## config.mk

```make
export PLATFORM = asap7
export DESIGN_NAME = uart_tx_datapath_flat
export DESIGN_NICKNAME = d
export VERILOG_FILES = /design/src/rtl/uart_tx_datapath_if.sv /design/src/rtl/uart_tx_datapath.sv /design/src/flat_wrapper.sv
export SDC_FILE = /design/constraint.sdc
export NUM_CORES = 1
export LEC_CHECK = 0
export BUFFER_PORTS_ARGS = -buffer_cell BUFx2_ASAP7_75t_R
export CAP_MARGIN = 30
export CORE_MARGIN = 1.5
export CORE_UTILIZATION = 45
export CORNER = WC
export CTS_BUF_LIST = BUFx16f_ASAP7_75t_R
export DETAILED_ROUTE_END_ITERATION = 10
export PLACE_DENSITY = 0.65
export SYNTH_ARGS = -nofsm -noshare
export SYNTH_HDL_FRONTEND = slang
export SYNTH_SLANG_ARGS = --single-unit
```

## constraint.sdc

```tcl
# times in ps, capacitances in fF
create_clock -name clk -period 460 [get_ports clk]
set_input_delay 46 -clock clk [delete_from_list [all_inputs] [get_ports clk]]
set_output_delay 46 -clock clk [all_outputs]
set_load 2 [all_outputs]
```

## src/rtl/uart_tx_datapath_if.sv

```systemverilog
// Handshake between the UART TX controller (master) and the TX data path (slave).
interface uart_tx_datapath_if #(
  parameter int DATA_WIDTH = 8
);
  logic                  LOAD_EN;
  logic                  TRANSMIT_EN;
  logic [DATA_WIDTH-1:0] DATA_IN;
  logic                  DONE;
  logic                  TX;

  modport master (output LOAD_EN, output TRANSMIT_EN, output DATA_IN, input DONE, input TX);
  modport slave  (input LOAD_EN, input TRANSMIT_EN, input DATA_IN, output DONE, output TX);
endinterface

```

## src/rtl/uart_tx_datapath.sv

```systemverilog
// UART transmit data path: builds a start/data/parity/stop frame on load and shifts it
// out LSB first, one bit per BAUD_DIV clocks, signalling DONE after the last stop bit.
module uart_tx_datapath #(
  parameter int BAUD_DIV   = 434,
  parameter int DATA_WIDTH = 8,
  parameter int PARITY_EN  = 0,
  parameter int PARITY_ODD = 0,
  parameter int STOP_BITS  = 1
) (
  input logic              clk,
  input logic              rst,
  uart_tx_datapath_if.slave tx_if
);
  localparam int FRAME_LEN = 1 + DATA_WIDTH + PARITY_EN + STOP_BITS;
  localparam int BIT_W     = $clog2(FRAME_LEN + 1);
  localparam int BAUD_W    = $clog2(BAUD_DIV);
  localparam logic [BAUD_W-1:0] BAUD_LAST = BAUD_W'(BAUD_DIV - 1);
  localparam logic [BIT_W-1:0]  BIT_LAST  = BIT_W'(FRAME_LEN - 1);

  logic [FRAME_LEN-1:0] shift_q, shift_d, frame_w;
  logic [BAUD_W-1:0]    baud_q, baud_d;
  logic [BIT_W-1:0]     bit_q, bit_d;
  logic                 active_q, active_d;
  logic                 done_q, done_d;
  logic                 parity_w, run_w, tick_w;

  assign parity_w = (^tx_if.DATA_IN) ^ (PARITY_ODD != 0);

  // Unused upper positions stay 1, which supplies the stop bits.
  always_comb begin
    frame_w                 = '1;
    frame_w[0]              = 1'b0;
    frame_w[DATA_WIDTH:1]   = tx_if.DATA_IN;
    if (PARITY_EN != 0) begin
      frame_w[DATA_WIDTH+1] = parity_w;
    end
  end

  // active_q keeps an unloaded or finished frame from counting, so DONE needs a fresh load.
  assign run_w  = tx_if.TRANSMIT_EN & active_q;
  assign tick_w = run_w & (baud_q == BAUD_LAST);

  always_comb begin
    shift_d  = shift_q;
    baud_d   = baud_q;
    bit_d    = bit_q;
    active_d = active_q;
    done_d   = 1'b0;
    if (tx_if.LOAD_EN) begin
      shift_d  = frame_w;
      baud_d   = '0;
      bit_d    = '0;
      active_d = 1'b1;
    end else if (tick_w) begin
      baud_d  = '0;
      shift_d = {1'b1, shift_q[FRAME_LEN-1:1]};
      bit_d   = bit_q + BIT_W'(1);
      if (bit_q == BIT_LAST) begin
        active_d = 1'b0;
        done_d   = 1'b1;
      end
    end else if (run_w) begin
      baud_d = baud_q + BAUD_W'(1);
    end
  end

  always_ff @(posedge clk or negedge rst) begin
    if (!rst) begin
      shift_q  <= '1;
      baud_q   <= '0;
      bit_q    <= '0;
      active_q <= 1'b0;
      done_q   <= 1'b0;
    end else begin
      shift_q  <= shift_d;
      baud_q   <= baud_d;
      bit_q    <= bit_d;
      active_q <= active_d;
      done_q   <= done_d;
    end
  end

  assign tx_if.TX   = tx_if.TRANSMIT_EN ? shift_q[0] : 1'b1;
  assign tx_if.DONE = done_q;
endmodule

```

## src/flat_wrapper.sv

```systemverilog
// flat-port wrapper written by rule: the top's interface ports become plain ports
module uart_tx_datapath_flat 
#(
  parameter int BAUD_DIV   = 434,
  parameter int DATA_WIDTH = 8,
  parameter int PARITY_EN  = 0,
  parameter int PARITY_ODD = 0,
  parameter int STOP_BITS  = 1
)
  (clk, rst, tx_if_LOAD_EN, tx_if_TRANSMIT_EN, tx_if_DATA_IN, tx_if_DONE, tx_if_TX);
  uart_tx_datapath_if #(.DATA_WIDTH(DATA_WIDTH)) tx_if_i ();
  input logic clk;
  input logic rst;
  input wire logic [$bits(tx_if_i.LOAD_EN)-1:0] tx_if_LOAD_EN;
  input wire logic [$bits(tx_if_i.TRANSMIT_EN)-1:0] tx_if_TRANSMIT_EN;
  input wire logic [$bits(tx_if_i.DATA_IN)-1:0] tx_if_DATA_IN;
  output wire logic [$bits(tx_if_i.DONE)-1:0] tx_if_DONE;
  output wire logic [$bits(tx_if_i.TX)-1:0] tx_if_TX;
  assign tx_if_i.LOAD_EN = tx_if_LOAD_EN;
  assign tx_if_i.TRANSMIT_EN = tx_if_TRANSMIT_EN;
  assign tx_if_i.DATA_IN = tx_if_DATA_IN;
  assign tx_if_DONE = tx_if_i.DONE;
  assign tx_if_TX = tx_if_i.TX;
  uart_tx_datapath #(.BAUD_DIV(BAUD_DIV), .DATA_WIDTH(DATA_WIDTH), .PARITY_EN(PARITY_EN), .PARITY_ODD(PARITY_ODD), .STOP_BITS(STOP_BITS)) u_core (.clk(clk), .rst(rst), .tx_if(tx_if_i));
endmodule
```

* Word-level counts from Yosys, hierarchy flattened
Cells that the tools add are included.
** Storage, ports and cells
- Input port bits :: 12
- Output and inout bits :: 2
- Register bits :: 25
** Operators by class
- Reductions and logical operators :: 4
- Add/subtract/negate cells :: 2
- Equality and inequality tests :: 2
- Mux-type cells :: 14
- Bitwise logic cells :: 2
** Operator list (number)
- $mux W9 :: 3
- $mux W10 :: 2
- $add A9 B1 Y9 const B :: 1
- $eq A9 B9 Y1 const B :: 1
- $mux W4 :: 2
- $mux W1 :: 7
- $add A4 B1 Y4 const B :: 1
- $eq A4 B4 Y1 const B :: 1
- $reduce_bool A2 Y1 :: 2
- $reduce_bool A3 Y1 :: 1
- $and A1 B1 Y1 :: 2
- $reduce_and A2 Y1 :: 1

* Logic depth before layout (Yosys ltp)
- Word-level depth :: 4
- Mapped depth :: 7
- Depth with buffers taken out :: 5

* Worst setup path after synthesis
Ideal clock, no wire load.
- Path kind :: reg2reg
- Start point :: register u_core.active_q
- End point :: register u_core.bit_q[1]
- Slack :: 43.1 ps
- Data required time :: 427.0 ps
- Buffers on the path :: 2
- Library setup time :: 33.0 ps
- Arrival :: 383.9 ps
- Cell stages (with the launch flop) :: 7
- Path through :: DFFASRHQNx1 > OR3x2 > OR3x2 > BUFx6f > OAI21x1 > OA211x2 > BUFx3
** On the way
- Cells in the longest elaborated chain, start to end :: 3
** RTL lines
- start, declared :: RTL line uart_tx_datapath.sv:23 : logic active_q, active_d;
- start signal, assigned :: RTL line uart_tx_datapath.sv:78 : active_q <= active_d;
- $and A1 B1 Y1 :: RTL line uart_tx_datapath.sv:40 : assign run_w = tx_if.TRANSMIT_EN & active_q;
- $and A1 B1 Y1 :: RTL line uart_tx_datapath.sv:41 : assign tick_w = run_w & (baud_q == BAUD_LAST);
- $reduce_bool A2 Y1 (no line)
- end signal, assigned :: RTL line uart_tx_datapath.sv:77 : bit_q <= bit_d;
- end, declared :: RTL line uart_tx_datapath.sv:22 : logic [BIT_W-1:0] bit_q, bit_d;
No other way between the ends.
A chain may end at the register's enable or synchronous reset.

* Worst setup path after layout
- Start point :: register u_core.baud_q[2]
- End point :: register u_core.baud_q[7]
** On the way
- Cells in the longest elaborated chain, start to end :: 4
** RTL lines
- start, declared :: RTL line uart_tx_datapath.sv:21 : logic [BAUD_W-1:0] baud_q, baud_d;
- start signal, assigned :: RTL line uart_tx_datapath.sv:76 : baud_q <= baud_d;
- $add A9 B1 Y9 / $eq A9 B9 Y1 (equally long branches) :: RTL line uart_tx_datapath.sv:63, uart_tx_datapath.sv:41
- $mux W9 / $and A1 B1 Y1 (equally long branches) :: RTL line uart_tx_datapath.sv:62, uart_tx_datapath.sv:41
- $mux W9 :: RTL line uart_tx_datapath.sv:54 : end else if (tick_w) begin
- $mux W9 :: RTL line uart_tx_datapath.sv:49 : if (tx_if.LOAD_EN) begin
Parallel ways exist; a longest one is shown, timed or not. The select of a mux whose other input is x is not followed.

==> qor.yml <==
run:
  cap_violations: 0
finish:
  diodes: 0
  fin_nets: 175
  final_cell_mix: "DFFASRHQNx1 (24), TIEHIx1 (24), OR3x1 (21)"
  synthToLayoutAreaGrowth_pct: 14.8
  drive_gt1_share_pct: 28.0
worst_setup_path:
  critPathLaunch: "u_core.baud_q[2]$_DFFE_PN0P_"
  worst-path-max-fanout: 4
  arrival_ps: 438
  worstSetupEndpointType: "flop"
  crit_path_frequent_cell: "OR3x1"
  rr_startpoint: "u_core.baud_q[2]$_DFFE_PN0P_"
  cp-start-kind: "flop"
  critPathSlowestCell: "DFFASRHQNx1"
  worstSetupPathType: "reg2reg"
  required_ps: 479
  critPathMaxStageDelay_ps: 111
  crit_path_cell_trace: "OR4x1 -> OR3x1 -> OR3x1 -> OAI21x1 -> AND3x2"
sta:
  max_freq_mhz: 2390
  finalHoldViolCount: 0
  final_max_slew_viol_count: 0
  relSlewSlack_pct: 43.2
  setup_viol: 0
  finalSetupTns_ps: 0
  fin_ws_ps: 40.9
  finalClockSkew_ps: 2.12
  rsz0062_at_grt: "false"
  finalCritPeriodShare_pct: 91.1
  finalWorstPathRequiredPeriod_ps: 419
  worst_pin_slew_ps: 182
die:
  start_util_pct: 47.8
  die_h_um: 9.53
  io_pins: 14
  fp.dieArea_um2: 90.9
  core.rowCount: 23
  core_um2: 40.2
  die_w_um: 9.53
cts:
  ctsHoldBuffers: 0
  cts_setup_buffers: 0
  cts_tree: "built"
  ctsRootBufferMaster: "BUFx16f"
  htreeDepth: 1
  clk_latency_ps: 50
  clock_path_buffers: 2
  clock-sinks: 24
  numCtsBuffers: 3
  clk_pin_slew_worst_paths_ps: 15
  ctsResizeCount: 0
placed_design:
  gp_congestion: 0.478
  io_buffers: 13
  place_worst_setup_slack_ps: 40.3
  hpwl_um: 228
yosys:
  synth.distinct_cells: 25
  yosys.area.top_type: "DFFASRHQNx1"
  synth_area_um2: 19.2
  avgSynthCellArea_um2: 0.144
  yosysTopAreaCellShare_pct: 47.3
  seq_area_frac_synth_pct: 47.3
  synth_top_cells_by_area: "DFFASRHQNx1 (47%), OR3x1 (9.6%), OA211x2 (6.7%)"
  ys_seq_elements: 24
  synthCells: 133
  ys_warn_count: 1
detailed_routing:
  wl_per_cell_um: 1.46
  drt.antenna.violating_nets: 0
  drc: 0
  drt_wl_total_um: 303
  via_count: 1232
  vias_per_cell: 5.95
  drt_iter0_markers: 12
  drt_pre_antenna_iters: 2
global_route:
  grt_max_degree: 25
  grt_pass1_vias: 1197
  grt_pass1_wl_um: 506
  grt.total_usage_pct: 4.27
  grt-ovfl-total: 0
power_and_ir_drop:
  ir_worst_vdd_uv: 2910
  p_leak_nw: 208
  p_per_area_mw_per_mm2: 4410
hold_path:
  hold_path.class: "in2async"
outcome:
  outcome: "finished, final reports clean"
==> cell families after synthesis <==
kind of cell	Yosys count	share of synthesized area [%]
and+or+nand+nor	50	24.0
buffers and inverters	34	13.4
DFF	24	47.3
AOI/OAI and AO/OA	21	12.5
xor gates and xnor gates	3	2.58
other	1	0.228
==> synth_stat cells <==
cell type	count
NOR3x1	1
AND3x2	1
BUFx3	2
AND5x1	1
INVx2	2
DFFASRHQNx1	24
TIEHIx1	1
NOR2x1	1
OA21x2	1
XNOR2x2	2
OR2x2	2
AO21x1	1
INVx1	17
OA211x2	11
OR3x1	21
AND3x1	7
OR3x2	2
OR5x1	1
XNOR2x1	1
BUFx6f	8
AND2x2	4
BUFx2	5
OAI21x1	8
NAND2x1	5
OR4x1	4
==> layer usage <==
layer | wire (um) | share of wire [%] | track usage [%]
M3 | 162 | 53 | 9.35
M7 | 0 | 0 | 0
M5 | 11 | 3.6 | 1.37
M2 | 111 | 37 | 8.75
M6 | 0 | 0 | 0
M4 | 18 | 5.9 | 1.14
==> where the power goes <==
part	switching, mW	internal [mW]
sequential	0.000856	0.0346
clock	0.0161	0.0353
combinational	0.00582	0.00438
total	0.0228	0.0743
==> state kept, by name, summed over array words and instances (netlist names) <==
signal and cells:
u_core.baud_q 9, u_core.shift_q 9, u_core.bit_q 4, u_core.active_q 1, u_core.tx_if.DONE 1
==> cell type report <==
| cell class | instances | area [um^2] |
|---|---|---|
| Fill cell | 228 | 18.2 |
| Sequential cell | 24 | 9.10 |
| Tie cell | 24 | 1.05 |
| Tap cell | 46 | 1.34 |
| Clock buffer | 3 | 0.962 |
| Inverter | 19 | 0.860 |
| Timing Repair Buffer | 17 | 1.24 |
| Multi-Input combinational cell | 74 | 7.51 |
==> critical path: cells and delay by family, from the launching register on <==
| kind | cells | cell delay (ps) |
|---|---|---|
| simple gates | 4 | 253 |
| compound gates | 1 | 23 |
| flops | 1 | 111 |
==> metrics by stage <==
stage | hold slack, ps | power, mW | instance area, um^2 | cells | utilization [%]
final | 27.1 | 0.0973 | 22.1 | 207 | 54.8
after global routing | 31.1 | 0.100 | 22.1 | 207 | 54.8
after CTS | 31.3 | 0.0980 | 22.1 | 207 | 54.8
after global placement | 86.0 | 0.0462 | 21.1 | 204 | 52.4
after detailed placement | 86.7 | 0.0463 | 21.1 | 204 | 52.4
after floorplan | 3.16 | 0.0465 | 20.2 | 156 | -
==> worst paths after layout <==
kind / depth (start not counted) / to / slack, ps
hold reg to reg: 2 / u_core.baud_q[0]$_DFFE_PN0P_ / 111
setup reg to reg: 5 / u_core.baud_q[7]$_DFFE_PN0P_ / 41
min in group clk: 2 / u_core.shift_q[8]$_DFFE_PN1P_ / 32
hold / removal: 1 / u_core.baud_q[7]$_DFFE_PN0P_ / 27
setup / recovery: 5 / u_core.baud_q[7]$_DFFE_PN0P_ / 41
max in group asynchronous: 1 / u_core.shift_q[7]$_DFFE_PN1P_ / 344
Power figures use the tool's default switching activity.
